### src/rtl/dispense_sequencer_if.sv
// Request/servo bus of the dispense sequencer; the sequencer takes the slave side.
interface dispense_sequencer_if;
    logic       req_valid;
    logic [3:0] req_med;
    logic [2:0] req_count;
    logic       req_ready;
    logic [3:0] med;
    logic       busy;
    logic       done;
    logic       err;

    modport master (
        output req_valid, req_med, req_count,
        input  req_ready, med, busy, done, err
    );

    modport slave (
        input  req_valid, req_med, req_count,
        output req_ready, med, busy, done, err
    );
endinterface

### src/rtl/dispense_sequencer.sv
// Steps the servo code home->compartment->home per pill, then pulses done (err on reject/abort).
// Latency: med follows the handshake edge; k pills take k*(MOVE+HOLD+RET)+1 busy cycles.
// Backpressure: req_ready only in IDLE, no queueing. Macro PILL_SENSE_EN adds drop sensing.
module dispense_sequencer #(
    parameter logic [31:0] MOVE_CYC    = 32'd25_000_000,
    parameter logic [31:0] HOLD_CYC    = 32'd10_000_000,
    parameter logic [31:0] RET_CYC     = 32'd25_000_000
`ifdef PILL_SENSE_EN
   ,parameter logic [31:0] TIMEOUT_CYC = 32'd50_000_000
`endif
) (
    input  logic                       clk,
    input  logic                       rst_n,
    dispense_sequencer_if.slave        bus
`ifdef PILL_SENSE_EN
   ,input  logic                       pill_det
`endif
);

    localparam logic [2:0] ST_IDLE   = 3'd0;
    localparam logic [2:0] ST_MOVE   = 3'd1;
    localparam logic [2:0] ST_HOLD   = 3'd2;
    localparam logic [2:0] ST_RETURN = 3'd3;
    localparam logic [2:0] ST_SENSE  = 3'd4;
    localparam logic [2:0] ST_DONE   = 3'd5;
    localparam logic [2:0] ST_ERR    = 3'd6;

    logic [2:0]  state;
    logic [3:0]  med_q;
    logic [3:0]  target;
    logic [31:0] timer;
    logic [2:0]  remaining;

    logic code_ok;
    logic accept_ok;

    assign code_ok   = (bus.req_med == 4'h7) || (bus.req_med == 4'h8) ||
                       (bus.req_med == 4'h9) || (bus.req_med == 4'hC);
    assign accept_ok = code_ok && (bus.req_count != 3'd0);

    assign bus.med       = med_q;
    assign bus.req_ready = (state == ST_IDLE);
    assign bus.busy      = (state != ST_IDLE);
    assign bus.done      = (state == ST_DONE);
    assign bus.err       = (state == ST_ERR);

`ifdef PILL_SENSE_EN
    logic [2:0] det_sync;
    logic       det_rise;
    logic       drop_seen;
    logic       enter_move;

    assign det_rise   = det_sync[1] & ~det_sync[2];
    assign enter_move = ((state == ST_IDLE) && bus.req_valid && accept_ok) ||
                        ((state == ST_SENSE) && drop_seen && (remaining != 3'd0));

    // det_sync[1:0] is the synchronizer; det_sync[2] is the previous sample for edge detect
    always_ff @(posedge clk or negedge rst_n) begin
        if (!rst_n) begin
            det_sync  <= 3'b000;
            drop_seen <= 1'b0;
        end else begin
            det_sync <= {det_sync[1:0], pill_det};
            if (enter_move)
                drop_seen <= 1'b0;
            else if (det_rise && ((state == ST_MOVE) || (state == ST_HOLD) ||
                                  (state == ST_RETURN) || (state == ST_SENSE)))
                drop_seen <= 1'b1;
        end
    end
`endif

    always_ff @(posedge clk or negedge rst_n) begin
        if (!rst_n) begin
            state     <= ST_IDLE;
            med_q     <= 4'h0;
            target    <= 4'h0;
            timer     <= 32'd0;
            remaining <= 3'd0;
        end else begin
            if (timer != 32'd0)
                timer <= timer - 32'd1;
            case (state)
                ST_IDLE: begin
                    if (bus.req_valid) begin
                        target    <= bus.req_med;
                        remaining <= bus.req_count;
                        if (accept_ok) begin
                            state <= ST_MOVE;
                            med_q <= bus.req_med;
                            timer <= MOVE_CYC - 32'd1;
                        end else begin
                            state <= ST_ERR;
                        end
                    end
                end
                ST_MOVE: begin
                    if (timer == 32'd0) begin
                        state <= ST_HOLD;
                        timer <= HOLD_CYC - 32'd1;
                    end
                end
                ST_HOLD: begin
                    if (timer == 32'd0) begin
                        state <= ST_RETURN;
                        med_q <= 4'h0;
                        timer <= RET_CYC - 32'd1;
                    end
                end
                ST_RETURN: begin
                    if (timer == 32'd0) begin
                        remaining <= remaining - 3'd1;
`ifdef PILL_SENSE_EN
                        state <= ST_SENSE;
                        timer <= TIMEOUT_CYC - 32'd1;
`else
                        if (remaining == 3'd1) begin
                            state <= ST_DONE;
                        end else begin
                            state <= ST_MOVE;
                            med_q <= target;
                            timer <= MOVE_CYC - 32'd1;
                        end
`endif
                    end
                end
`ifdef PILL_SENSE_EN
                ST_SENSE: begin
                    // a seen drop wins over a simultaneous timeout
                    if (drop_seen) begin
                        if (remaining == 3'd0) begin
                            state <= ST_DONE;
                            timer <= 32'd0;
                        end else begin
                            state <= ST_MOVE;
                            med_q <= target;
                            timer <= MOVE_CYC - 32'd1;
                        end
                    end else if (timer == 32'd0) begin
                        state     <= ST_ERR;
                        remaining <= 3'd0;
                    end
                end
`endif
                ST_DONE: begin
                    state     <= ST_IDLE;
                    remaining <= 3'd0;
                end
                ST_ERR: begin
                    state     <= ST_IDLE;
                    med_q     <= 4'h0;
                    remaining <= 3'd0;
                end
                default: begin
                    state <= ST_IDLE;
                    med_q <= 4'h0;
                end
            endcase
        end
    end

endmodule

### src/flat_wrapper.sv
// flat-port wrapper written by rule: the top's interface ports become plain ports
module dispense_sequencer_flat 
#(
    parameter logic [31:0] MOVE_CYC    = 32'd25_000_000,
    parameter logic [31:0] HOLD_CYC    = 32'd10_000_000,
    parameter logic [31:0] RET_CYC     = 32'd25_000_000

)
  (clk, rst_n, bus_req_valid, bus_req_med, bus_req_count, bus_req_ready, bus_med, bus_busy, bus_done, bus_err);
  dispense_sequencer_if bus_i ();
  input  logic clk;
  input  logic rst_n;
  input wire logic [$bits(bus_i.req_valid)-1:0] bus_req_valid;
  input wire logic [$bits(bus_i.req_med)-1:0] bus_req_med;
  input wire logic [$bits(bus_i.req_count)-1:0] bus_req_count;
  output wire logic [$bits(bus_i.req_ready)-1:0] bus_req_ready;
  output wire logic [$bits(bus_i.med)-1:0] bus_med;
  output wire logic [$bits(bus_i.busy)-1:0] bus_busy;
  output wire logic [$bits(bus_i.done)-1:0] bus_done;
  output wire logic [$bits(bus_i.err)-1:0] bus_err;
  assign bus_i.req_valid = bus_req_valid;
  assign bus_i.req_med = bus_req_med;
  assign bus_i.req_count = bus_req_count;
  assign bus_req_ready = bus_i.req_ready;
  assign bus_med = bus_i.med;
  assign bus_busy = bus_i.busy;
  assign bus_done = bus_i.done;
  assign bus_err = bus_i.err;
  dispense_sequencer #(.MOVE_CYC(MOVE_CYC), .HOLD_CYC(HOLD_CYC), .RET_CYC(RET_CYC)) u_core (.clk(clk), .rst_n(rst_n), .bus(bus_i));
endmodule
### config.mk
export PLATFORM = ihp-sg13g2
export DESIGN_NAME = dispense_sequencer_flat
export DESIGN_NICKNAME = d
export VERILOG_FILES = /design/src/rtl/dispense_sequencer_if.sv /design/src/rtl/dispense_sequencer.sv /design/src/flat_wrapper.sv
export SDC_FILE = /design/constraint.sdc
export NUM_CORES = 1
export LEC_CHECK = 0
export BUFFER_PORTS_ARGS = -buffer_cell sg13g2_buf_2
export CORE_MARGIN = 22
export CORE_UTILIZATION = 55
export CTS_BUF_LIST = sg13g2_buf_8
export CTS_CLUSTER_SIZE = 8
export DETAILED_ROUTE_END_ITERATION = 8
export PLACE_DENSITY = 0.81
export RECOVER_POWER = 100
export SETUP_SLACK_MARGIN = 0.02
export SKIP_LAST_GASP = 1
export SLEW_MARGIN = 20
export SYNTH_ARGS = -nofsm -noshare
export SYNTH_HDL_FRONTEND = slang
export SYNTH_SLANG_ARGS = --single-unit
export TNS_END_PERCENT = 20
### constraint.sdc
create_clock -name clk -period 1.34 [get_ports clk]
set_clock_uncertainty 0.1 [all_clocks]
set_input_delay 0.134 -clock clk [delete_from_list [all_inputs] [get_ports clk]]
set_output_delay 0.134 -clock clk [all_outputs]
set_load 0.01 [all_outputs]
Yosys cells after proc, flatten, opt, wreduce, memory -nomap -nowiden --
Index checks and enable logic that the tools add are counted.
Storage, ports and cells: register bits after elaboration 46, latch bits 0, bits in writable memories 0, memory bits (read-only) 0, input port bits 10, output and inout bits 8, word-level logic and storage cells 64, memories kept 0
Operators by class: add/subtract/negate cells 2, multiply operators 0, divide/modulo/power cells 0, magnitude comparators 0, equality and inequality tests 16, shift-type cells 0, multiplexer cells 24, bitwise operators 1, reductions and logical operators 16
Operators with widths (count):
- $mux 32 | 7
- $pmux 32 s4 | 1
- $logic_not 32->1 | 1
- $reduce_bool 32->1 | 1
- $sub 32x1->32 const B | 1
- $mux 3 | 8
- $mux 4 | 5
- $pmux 4 s4 | 1
- $eq 4x4->1 const B | 3
- $pmux 3 s4 | 1
- $pmux 3 s3 | 1
- $reduce_bool 3->1 | 3
- $ne 2x1->1 const B | 4
- $eq 3x1->1 const B | 2
- $eq 3x2->1 const B | 2
- $eq 3x3->1 const B | 2
- $reduce_and 6->1 | 1
- $eq 4x3->1 const B | 1
- $ne 2x2->1 const B | 2
- $reduce_and 4->1 | 1
- $reduce_or 2->1 | 2
- $logic_not 3->1 | 1
- $logic_or 1x1->1 | 3
- $reduce_and 3->1 | 1
- 4 further kinds | 4

Depth between registers and ports, before layout --
Gate-level depths: netlist (run 1).
depth after elaboration 8, mapped depth 7, mapped depth without buffers 6

Worst setup path after synthesis (run 1) --
OpenSTA, ideal clock, no wires.
path kind reg-to-reg, from register u_core.timer[19], to register u_core.timer[12], setup time 128 ps, data arrival time 1194 ps, required time 1112 ps, setup slack -83 ps, cell stages (with the launch flop) 8, path buffers 2, clock period less this slack 1423 ps, path through dfrbpq_1 or4_1 buf_2 or4_1 nor3_2 a21oi_2 buf_4 o21ai_1
Between the ends: word-level cells in the longest chain between the ends 5, elaborated cells between the ends (all ways) 10, classes of those cells mux (8); reduce/logical (2)
Ends and longest elaborated chain:
- start, declared | RTL line dispense_sequencer.sv:31 | logic [31:0] timer;
- start signal, assigned | RTL line dispense_sequencer.sv:82 | timer <= timer - 32'd1;
- start signal, assigned | RTL line dispense_sequencer.sv:91 | timer <= MOVE_CYC - 32'd1;
- start signal, assigned | RTL line dispense_sequencer.sv:100 | timer <= HOLD_CYC - 32'd1;
- $reduce_bool 32->1 | RTL line dispense_sequencer.sv:81 | if (timer != 32'd0)
- $mux 32 | RTL line dispense_sequencer.sv:81
- $mux 32 (on tied branches) | RTL line dispense_sequencer.sv:117, dispense_sequencer.sv:88
- $mux 32 (on tied branches) | RTL line dispense_sequencer.sv:111, dispense_sequencer.sv:85
- $pmux 32 s4 (*) | RTL line dispense_sequencer.sv:83 | case (state)
Every way passes the cells marked *; elsewhere a longest branch is shown, timed or not. A chain may end at the register's enable or synchronous reset.

Worst setup path in the final report (run 1) --
from register u_core.timer[13], to register u_core.timer[21]
Between the ends: word-level cells in the longest chain between the ends 5, elaborated cells between the ends (all ways) 11, classes of those cells add/sub (1); mux (8); reduce/logical (2)
Ends and longest elaborated chain (RTL line):
- $sub 32x1->32 / $reduce_bool 32->1 (equally long branches) | dispense_sequencer.sv:82, dispense_sequencer.sv:81
- $mux 32 | dispense_sequencer.sv:81
- $mux 32 (on tied branches) | dispense_sequencer.sv:117, dispense_sequencer.sv:88
- $mux 32 (on tied branches) | dispense_sequencer.sv:111, dispense_sequencer.sv:85
- $pmux 32 s4 (*) | dispense_sequencer.sv:83
Marked as above.

==> results.json, run 1 <==
{
  "status": "finished with violations",
  "violations": "setup timing",
  "setup_violations": 37,
  "drv_fanout": 0,
  "critical_path_arrival_ns": 1.40,
  "synth_area_leaders": "dfrbpq_1 52%, o21ai_1 6.3%, xnor2_1 5.4%",
  "critPathRequiredTime_ns": 1.30,
  "gr-total-overflow": 0,
  "synth.top_cell.area_share": 0.5195,
  "grt_max_degree": 9,
  "max_stage_delay_ns": 0.18,
  "ys_ff_latch": 46,
  "globalRoutemetal2Util": 0.1589,
  "clkSinkCount": 46,
  "critPathLaunchType": "register",
  "ios": 18,
  "dieArea_sq_mm": 0.01764,
  "nFillCells": 364,
  "syn-num-nets": 259,
  "max_freq_mhz": 693.9,
  "num_vias": 2098,
  "synth_cell_types": 30,
  "nNetsFinal": 351,
  "clk_pin_slew_worst_paths_ns": 0.03,
  "slowest_stage": "dfrbpq_2",
  "rsz0062_at_grt": "yes",
  "worstSetupPathDepth": 7,
  "cp_common_cell": "or3_1",
  "drt-total-wl_mm": 7.687,
  "syn_avg_cell_area_sq_um": 17.42,
  "p_per_area_mw_per_mm2": 511.8,
  "gp_congestion": 0.4894,
  "peakVddDrop_uv": 3430,
  "syn_inst": 249,
  "grt_util_metal4": 0.004272,
  "hold_class": "input pin to register",
  "worstRegToRegCells": 7,
  "antenna_left": 0,
  "worstMarginPinSlew_ns": 0.2290,
  "leakagePower_nw": 179.9,
  "grt_pass1_vias": 2148,
  "num_antenna_cells": 0,
  "post_dp_cell_area_sq_mm": 0.004973,
  "yosysWarnings": 1,
  "worstSetupPathType": "register to register",
  "worstPathCellList": "or3_1 > or4_1 > or3_1 > buf_2 > nor3_1 > xnor2_1 > o21ai_1",
  "fin_area_sq_mm": 0.005309,
  "synth_commonest_cells": "46 x dfrbpq_1, 30 x o21ai_1, 21 x nor2_1",
  "die_y_microns": 132.8,
  "via_per_inst": 6.081,
  "portBuffers": 17,
  "cp_top_family": "simple AND/OR/NAND/NOR gates",
  "htreeDepth": 3,
  "hold_viol": 0,
  "wl_per_cell_microns": 22.28,
  "initial_utilization": 0.5650,
  "path_buf_inv": 1,
  "fp.coreArea_sq_mm": 0.007679,
  "drc": 0,
  "grt.total_usage": 0.06183,
  "die_x_microns": 132.8,
  "drtIter0Drc": 119,
  "synth_flop_cell": "dfrbpq_1",
  "rows": 23,
  "grt_pass1_wl_mm": 12.37,
  "antenna_found_initial": 0,
  "whs_ns": 0.07201,
  "drv_cap": 0,
  "clk_path_buf_depth": 2,
  "slew_headroom": 0.9087,
  "clock_latency_ns": 0.18,
  "yosysMostFrequentCell": "dfrbpq_1",
  "setup_slack_ns": -0.1011,
  "crit_fanout": 8,
  "cts_buffers": 9,
  "period_needed_ns": 1.441,
  "cts_tree": "built",
  "layout-drive-gt1-share": 0.1391,
  "whs_path_depth": 2,
  "drv_slew": 0,
  "area_growth_pct": 22.38,
  "yosysSeqAreaShare": 0.5195,
  "multi_input_area_sq_mm": 0.001967,
  "dr.pass1.iters": 4,
  "root_buffer": "buf_8",
  "endpoint_kind": "register",
  "fin_crit_sh": 1.075,
  "synth_largest_area_cell": "dfrbpq_1",
  "taps": 0,
  "dp_hpwl_mm": 5.904,
  "busiest_layer": "Metal2",
  "syn-cell-area_sq_mm": 0.004338,
  "final-seq-area_sq_mm": 0.002257,
  "ctsHoldBuffers": 0,
  "gr-usage-metal3": 0.09274
}
sequential cells by signal, indices dropped and copies added, names as in the netlist:
name	count
u_core.state	3
u_core.timer	32
u_core.bus.med	4
u_core.remaining	3
u_core.target	4
worst reg2reg max path: stages (launching register included):
cell      delay [ns]
dfrbpq_2        0.18
or3_1           0.16
or4_1           0.19
or3_1           0.16
buf_2           0.13
nor3_1          0.19
xnor2_1         0.16
o21ai_1         0.07
final timing paths:
kind                                   from                to  slack [ns]
setup / recovery           u_core.timer[13]  u_core.timer[21]       -0.10
hold / removal               bus_req_med[0]  u_core.target[0]        0.07
setup reg to reg           u_core.timer[13]  u_core.timer[21]       -0.10
hold reg to reg            u_core.timer[31]  u_core.timer[31]        0.17
max in group asynchronous             rst_n  u_core.timer[14]        0.47
min in group asynchronous             rst_n  u_core.target[0]        0.13
per-layer routing:
| metal | wire length, microns | up-vias |
|---|---|---|
| Metal5 | 43 | - |
| Metal4 | 257 | 2 |
| Metal3 | 3142 | 51 |
| Metal2 | 4244 | 948 |
| Metal1 | - | 1097 |
per-stage QoR:
| stage | utilization | power [mW] | instances | worst slack, ns | TNS [ns] |
|---|---|---|---|---|---|
| detailed placement | 0.6477 | 1.876 | 321 | -0.08784 | -1.796 |
| floorplan | - | 1.836 | 249 | -0.06305 | -1.064 |
| CTS | 0.6888 | 2.732 | 342 | -0.07373 | -1.643 |
| global route | 0.6914 | 2.788 | 345 | -0.1743 | -5.166 |
| global placement | 0.6477 | 1.874 | 321 | -0.04996 | -0.7838 |
| finish | 0.6914 | 2.717 | 345 | -0.1011 | -1.766 |
area by class of cell:
class	count	share of cell area
Multi-Input combinational cell	181	0.3705
Timing Repair Buffer	91	0.1459
Clock buffer	9	0.03999
Clock inverter	6	0.006152
Sequential cell	46	0.4252
Inverter	12	0.01230
where the power goes:
part	switching, mW	internal, mW
Clock	0.351	0.507
Combinational	0.0424	0.0218
Sequential	0.00240	1.79
Total	0.396	2.32
placed cells by master, fill, tap and decap left out, drive strengths merged:
cell / count
buf: 100
dfrbpq: 46
o21ai: 30
nor2: 21
inv: 18
nor3: 18
xnor2: 16
a21oi: 13
nand2: 12
mux2: 10
nor4: 10
nor2b: 9
a22oi: 8
nand2b: 6
or2: 5
xor2: 5
or4: 4
or3: 3
a221oi: 3
nand3: 2
and3: 2
and2: 2
nand3b: 1
a21o: 1
cells by family after synthesis:
| family | after synthesis | share of synthesized area |
|---|---|---|
| AND/OR/NAND/NOR | 95 | 0.2075 |
| AO/OA/AOI/OAI | 55 | 0.1267 |
| flip-flops | 46 | 0.5195 |
| buffers and inverters | 22 | 0.03430 |
| XOR/XNOR | 21 | 0.07027 |
| multiplexers | 10 | 0.04183 |
repair_timing:
action,CTS,global route
endpoints found under the setup margin,38,43
resized for setup,4,4
pin swaps,2,8
setup buffers,6,3
Note: power is estimated with default switching activity, not from simulation.
==> run 2, diff against run 1 <==
--- a/config.mk
+++ b/config.mk
@@ -6,8 +6,10 @@
 export NUM_CORES = 1
 export LEC_CHECK = 0
 export BUFFER_PORTS_ARGS = -buffer_cell sg13g2_buf_2
+export CELL_PAD_IN_SITES_DETAIL_PLACEMENT = 0
+export CELL_PAD_IN_SITES_GLOBAL_PLACEMENT = 2
 export CORE_MARGIN = 22
-export CORE_UTILIZATION = 55
+export CORE_UTILIZATION = 38
 export CTS_BUF_LIST = sg13g2_buf_8
 export CTS_CLUSTER_SIZE = 8
 export DETAILED_ROUTE_END_ITERATION = 8
==> run 2 against run 1 <==
The run still ends with setup timing unresolved. Hold slack got worse by 0.0010 ns. Sequential power about the same. Clock-buffer cell count unchanged. Power decreased by 0.12%. Via count decreased by 5.9%. Combinational power about the same. Global-route usage decreased by 1.5 points. Critical endpoint is now u_core.bus.med[0].
==> results.json, run 2 (synthesis results as in run 1) <==
{
  "path_buf_inv": 2,
  "dp_slack_ns": -0.08758,
  "regToRegStartpoint": "u_core.timer[13]",
  "hold_viol": 0,
  "violations": "setup timing",
  "rows": 28,
  "fp.coreArea_sq_mm": 0.01128,
  "ios": 18,
  "num_antenna_cells": 0,
  "via_per_inst": 5.741,
  "grt_max_degree": 9,
  "clock_latency_ns": 0.17,
  "root_buffer": "buf_8",
  "wl_metal2_mm": 4.176,
  "rsz0062_at_grt": "yes",
  "slew_headroom": 0.9101,
  "grt_pass1_wl_mm": 11.97,
  "regMostFlops": "u_core.timer",
  "antenna_found_initial": 0,
  "leakagePower_nw": 391.6,
  "clk_path_buf_depth": 2,
  "critPathLaunchType": "register",
  "drt-total-wl_mm": 7.422,
  "tns_ns": -2.003,
  "htreeDepth": 3,
  "cts_buffers": 9,
  "die_y_microns": 150.8,
  "max_freq_mhz": 692.5,
  "nFillCells": 691,
  "portBuffers": 17,
  "largest_reg_flops": 32,
  "peakVddDrop_uv": 6097,
  "crit_fanout": 4,
  "final_cell_mix": "65 x buf_1, 44 x dfrbpq_1, 30 x o21ai_1",
  "fin_crit_sh": 1.078,
  "drv_slew": 0,
  "p_per_area_mw_per_mm2": 507.1,
  "area_growth_pct": 23.38,
  "taps": 0,
  "setup_slack_ns": -0.1040,
  "dp_hpwl_mm": 5.645,
  "wl_metal3_mm": 3.085,
  "cp_top_family": "simple AND/OR/NAND/NOR gates",
  "rrSetupSlack_ns": -0.10,
  "setup_violations": 37,
  "nNetsFinal": 350,
  "antenna_left": 0,
  "worstPathCellList": "or3_1 > or4_1 > nor3_2 > buf_1 > nand3_1 > a21oi_1 > buf_2 > mux2_1",
  "initial_utilization": 0.3847,
  "drtIter0Drc": 55,
  "max_stage_delay_ns": 0.19,
  "layout-drive-gt1-share": 0.1424,
  "slowest_stage": "or4_1",
  "die_x_microns": 150.8,
  "drv_cap": 0,
  "worstMarginPinSlew_ns": 0.2253,
  "num_vias": 1975,
  "status": "finished with violations",
  "period_needed_ns": 1.444,
  "drc": 0,
  "hold_class": "input pin to register",
  "grt_pass1_vias": 2099,
  "worstSetupPathType": "register to register",
  "critical_path_arrival_ns": 1.39,
  "ctsHoldBuffers": 0,
  "grt.total_usage": 0.04646,
  "endpoint_kind": "register",
  "worstSetupStartpoint": "u_core.timer[13]",
  "wl_per_cell_microns": 21.58,
  "cts_tree": "built",
  "clkSinkCount": 46,
  "dr.pass1.iters": 4,
  "drv_fanout": 0,
  "dieArea_sq_mm": 0.02275,
  "clk_pin_slew_worst_paths_ns": 0.03,
  "gr-total-overflow": 0,
  "metal4_length_microns": 160,
  "gp_congestion": 0.4683,
  "final_common_cell": "buf_1",
  "holdCritStartpoint": "bus_req_count[1]",
  "critPathRequiredTime_ns": 1.29
}
run 2: power breakdown:
part	total, mW	internal, mW	switching (mW)
Combinational	0.0644	0.0222	0.0421
Clock	0.854	0.507	0.346
Sequential	1.80	1.79	0.00316
run 2: area by class of cell:
type | instances | area (sq um) | area share
Clock buffer | 9 | 212.3 | 0.03966
Clock inverter | 6 | 32.66 | 0.006102
Inverter | 12 | 65.32 | 0.01220
Multi-Input combinational cell | 181 | 1978 | 0.3695
Sequential cell | 46 | 2257 | 0.4217
Timing Repair Buffer | 90 | 807.4 | 0.1508
run 2: worst paths after layout:
kind | cells past startpoint | end
setup / recovery | 8 | u_core.bus.med[0]
hold / removal | 3 | u_core.remaining[1]
setup reg to reg | 8 | u_core.bus.med[0]
hold reg to reg | 2 | u_core.timer[31]
max in group asynchronous | 3 | u_core.timer[22]
min in group asynchronous | 1 | u_core.timer[27]
run 2: through the flow:
stage	std cells	power, mW	cell area [sq um]	hold WS, ns	utilization
2_1_floorplan	249	1.836	4351	0.1310	-
3_3_place_gp	327	1.877	5035	0.1635	0.4464
3_5_place_dp	327	1.878	5035	0.1598	0.4464
4_1_cts	344	2.736	5352	0.06317	0.4746
5_1_grt	344	2.786	5352	0.06835	0.4746
6_report	344	2.714	5352	0.07102	0.4746
run 2: timing repair:
action / 4_1_cts / 5_1_grt
pin swaps: 3 / 3
endpoints found under the setup margin: 39 / 43
gates resized for setup: 8 / 5
endpoints found under the hold margin: 0 / 0
setup buffers: 2 / 2
run 2: routing by layer:
layer	track usage	share of wire	vias up
Metal5	0	0	-
Metal4	0	0.022	0
Metal3	0.07015	0.42	30
Metal2	0.1220	0.56	848
Metal1	-	-	1097
run 2: worst reg2reg max path, stage delays in order, from the launching register on:
cell	delay, ns
dfrbpq_2	0.18
or3_1	0.16
or4_1	0.19
nor3_2	0.12
buf_1	0.11
nand3_1	0.10
a21oi_1	0.09
buf_2	0.12
mux2_1	0.17
==> run 3, diff against run 2 <==
--- a/config.mk
+++ b/config.mk
@@ -9,11 +9,11 @@
 export CELL_PAD_IN_SITES_DETAIL_PLACEMENT = 0
 export CELL_PAD_IN_SITES_GLOBAL_PLACEMENT = 2
 export CORE_MARGIN = 22
-export CORE_UTILIZATION = 38
+export CORE_UTILIZATION = 42
 export CTS_BUF_LIST = sg13g2_buf_8
 export CTS_CLUSTER_SIZE = 8
 export DETAILED_ROUTE_END_ITERATION = 8
-export PLACE_DENSITY = 0.81
+export PLACE_DENSITY = 0.85
 export RECOVER_POWER = 100
 export SETUP_SLACK_MARGIN = 0.02
 export SKIP_LAST_GASP = 1
==> constraint.sdc (replaced) <==
create_clock -name clk -period 1.65 [get_ports clk]
set_clock_uncertainty 0.1 [all_clocks]
set_input_delay 0.165 -clock clk [delete_from_list [all_inputs] [get_ports clk]]
set_output_delay 0.165 -clock clk [all_outputs]
set_load 0.01 [all_outputs]
==> run 3 against run 2 <==
The flow now finishes without violations. Clock power down 22%. Setup slack better by 0.22 ns. Non-clock buffer count is 42 lower. Sequential share of layout area up 4.2 points.
==> results.json, run 3 (synthesis results as in run 1) <==
{
  "area_growth_pct": 12.05,
  "htreeDepth": 3,
  "slew_headroom": 0.8478,
  "drv_slew": 0,
  "critPathLaunchType": "register",
  "nNetsFinal": 308,
  "endpoint_kind": "register",
  "clk_path_buf_depth": 2,
  "rsz0062_at_grt": "yes",
  "num_antenna_cells": 0,
  "setup_violations": 0,
  "drv_cap": 0,
  "dr.pass1.iters": 4,
  "regMostFlops": "u_core.timer",
  "antenna_found_initial": 0,
  "num_vias": 1876,
  "clkSinkCount": 46,
  "cts_buffers": 9,
  "rows": 26,
  "period_needed_ns": 1.532,
  "portBuffers": 17,
  "taps": 0,
  "fp.coreArea_sq_mm": 0.009954,
  "peakVddDrop_uv": 3415,
  "hold_viol": 0,
  "fin_crit_sh": 0.9284,
  "die_y_microns": 145.6,
  "p_sw_mw": 0.2993,
  "critical_path_arrival_ns": 1.48,
  "grt_max_degree": 9,
  "wl_per_cell_microns": 23.36,
  "clk_pin_slew_worst_paths_ns": 0.03,
  "gr-total-overflow": 0,
  "power_mw": 2.176,
  "via_per_inst": 6.295,
  "initial_utilization": 0.4358,
  "gp_congestion": 0.4736,
  "worstMarginPinSlew_ns": 0.3817,
  "critPathRequiredTime_ns": 1.60,
  "die_x_microns": 145.6,
  "wl_metal2_mm": 3.640,
  "leakagePower_nw": 337.1,
  "grt_pass1_wl_mm": 11.66,
  "dieArea_sq_mm": 0.02121,
  "worstSetupStartpoint": "u_core.timer[13]",
  "max_stage_delay_ns": 0.20,
  "tns_ns": 0,
  "final_common_cell": "dfrbpq_1",
  "grt_pass1_vias": 2002,
  "clkPwrFrac": 0.307,
  "nFillCells": 599,
  "p_sw_frac": 0.1376,
  "wl_metal3_mm": 3.132,
  "root_buffer": "buf_8",
  "combPwrFrac": 0.023,
  "dp_hpwl_mm": 5.332,
  "ctsHoldBuffers": 0,
  "p_int_mw": 1.876,
  "finish.utilization": 0.4883,
  "ios": 18,
  "hold_class": "input pin to register",
  "holdCritStartpoint": "bus_req_med[0]",
  "clock_latency_ns": 0.17,
  "largest_reg_flops": 32,
  "pwr-share-seq": 0.670,
  "drc": 0,
  "worstSetupPathType": "register to register",
  "final-seq-area_sq_mm": 0.002253,
  "max_freq_mhz": 652.8,
  "layout-drive-gt1-share": 0.1007,
  "status": "finished clean",
  "slowest_stage": "dfrbpq_1",
  "drtIter0Drc": 66,
  "antenna_left": 0,
  "grt.total_usage": 0.04851,
  "crit_fanout": 6,
  "drt-total-wl_mm": 6.962,
  "multi_input_area_sq_mm": 0.001929,
  "cts_tree": "built",
  "metal4_length_microns": 189,
  "p_per_area_mw_per_mm2": 447.6,
  "worstPathCellList": "or3_1 > or4_1 > nor3_2 > nand3b_1 > buf_4 > a21oi_2 > buf_2 > o21ai_1",
  "drv_fanout": 0,
  "final_cell_mix": "46 x dfrbpq_1, 34 x buf_1, 30 x o21ai_1",
  "regToRegStartpoint": "u_core.timer[13]"
}
==> run 3: final cells by class <==
cell class,instances,share of cell area
clock inverter,2,0.002240
clock buffer,9,0.04367
sequential,46,0.4636
multi-input combinational,181,0.3968
inverter,12,0.01344
timing repair buffer,48,0.08025
==> run 3: power groups by stage <==
| stage | Clock [mW] | Sequential (mW) | Combinational, mW |
|---|---|---|---|
| 2_1_floorplan | 0 | 1.47 | 0.0211 |
| 4_1_cts | 0.690 | 1.46 | 0.0526 |
| 5_1_grt | 0.732 | 1.46 | 0.0574 |
| 6_report | 0.668 | 1.46 | 0.0510 |
| 3_3_place_gp | 0 | 1.47 | 0.0519 |
| 3_5_place_dp | 0 | 1.47 | 0.0522 |
==> run 3: path summary, 6_finish.rpt <==
path / to / slack [ns] / depth (start not counted)
setup reg to reg: u_core.timer[5] / 0.12 / 8
min in group asynchronous: u_core.state[1] / 0.22 / 1
hold / removal: u_core.target[0] / 0.10 / 2
hold reg to reg: u_core.timer[31] / 0.17 / 2
max in group asynchronous: u_core.timer[4] / 0.70 / 3
setup / recovery: u_core.timer[5] / 0.12 / 8
==> run 3: metrics by stage <==
stage | cell area [sq um] | hold slack [ns] | setup WS [ns] | std cells
floorplan | 4338 | 0.1465 | 0.2273 | 249
global placement | 4634 | 0.1575 | 0.03793 | 283
detailed placement | 4634 | 0.1613 | 0.05371 | 283
CTS | 4857 | 0.09127 | 0.04156 | 294
global route | 4861 | 0.09272 | 0.0009202 | 298
finish | 4861 | 0.1034 | 0.1182 | 298
==> run 3: worst max-delay path, delay by kind of cell, from the launching register on <==
kind | cells | cell delay, ns
compound gates | 2 | 0.18
buf+inv | 2 | 0.27
flops | 1 | 0.20
simple gates | 4 | 0.67
==> run 3: routing by layer <==
| metal | part of all wire | track usage | vias up |
|---|---|---|---|
| Metal5 | 0 | 0 | - |
| Metal4 | 0.027 | 0 | 0 |
| Metal3 | 0.45 | 0.07780 | 23 |
| Metal2 | 0.52 | 0.1214 | 844 |
| Metal1 | - | - | 1009 |
==> run 3: repair_timing <==
action	4_1_cts	5_1_grt
endpoints found under the setup margin	0	28
hold endpoints to repair	0	0
setup buffers	0	4
gates resized for setup	0	1
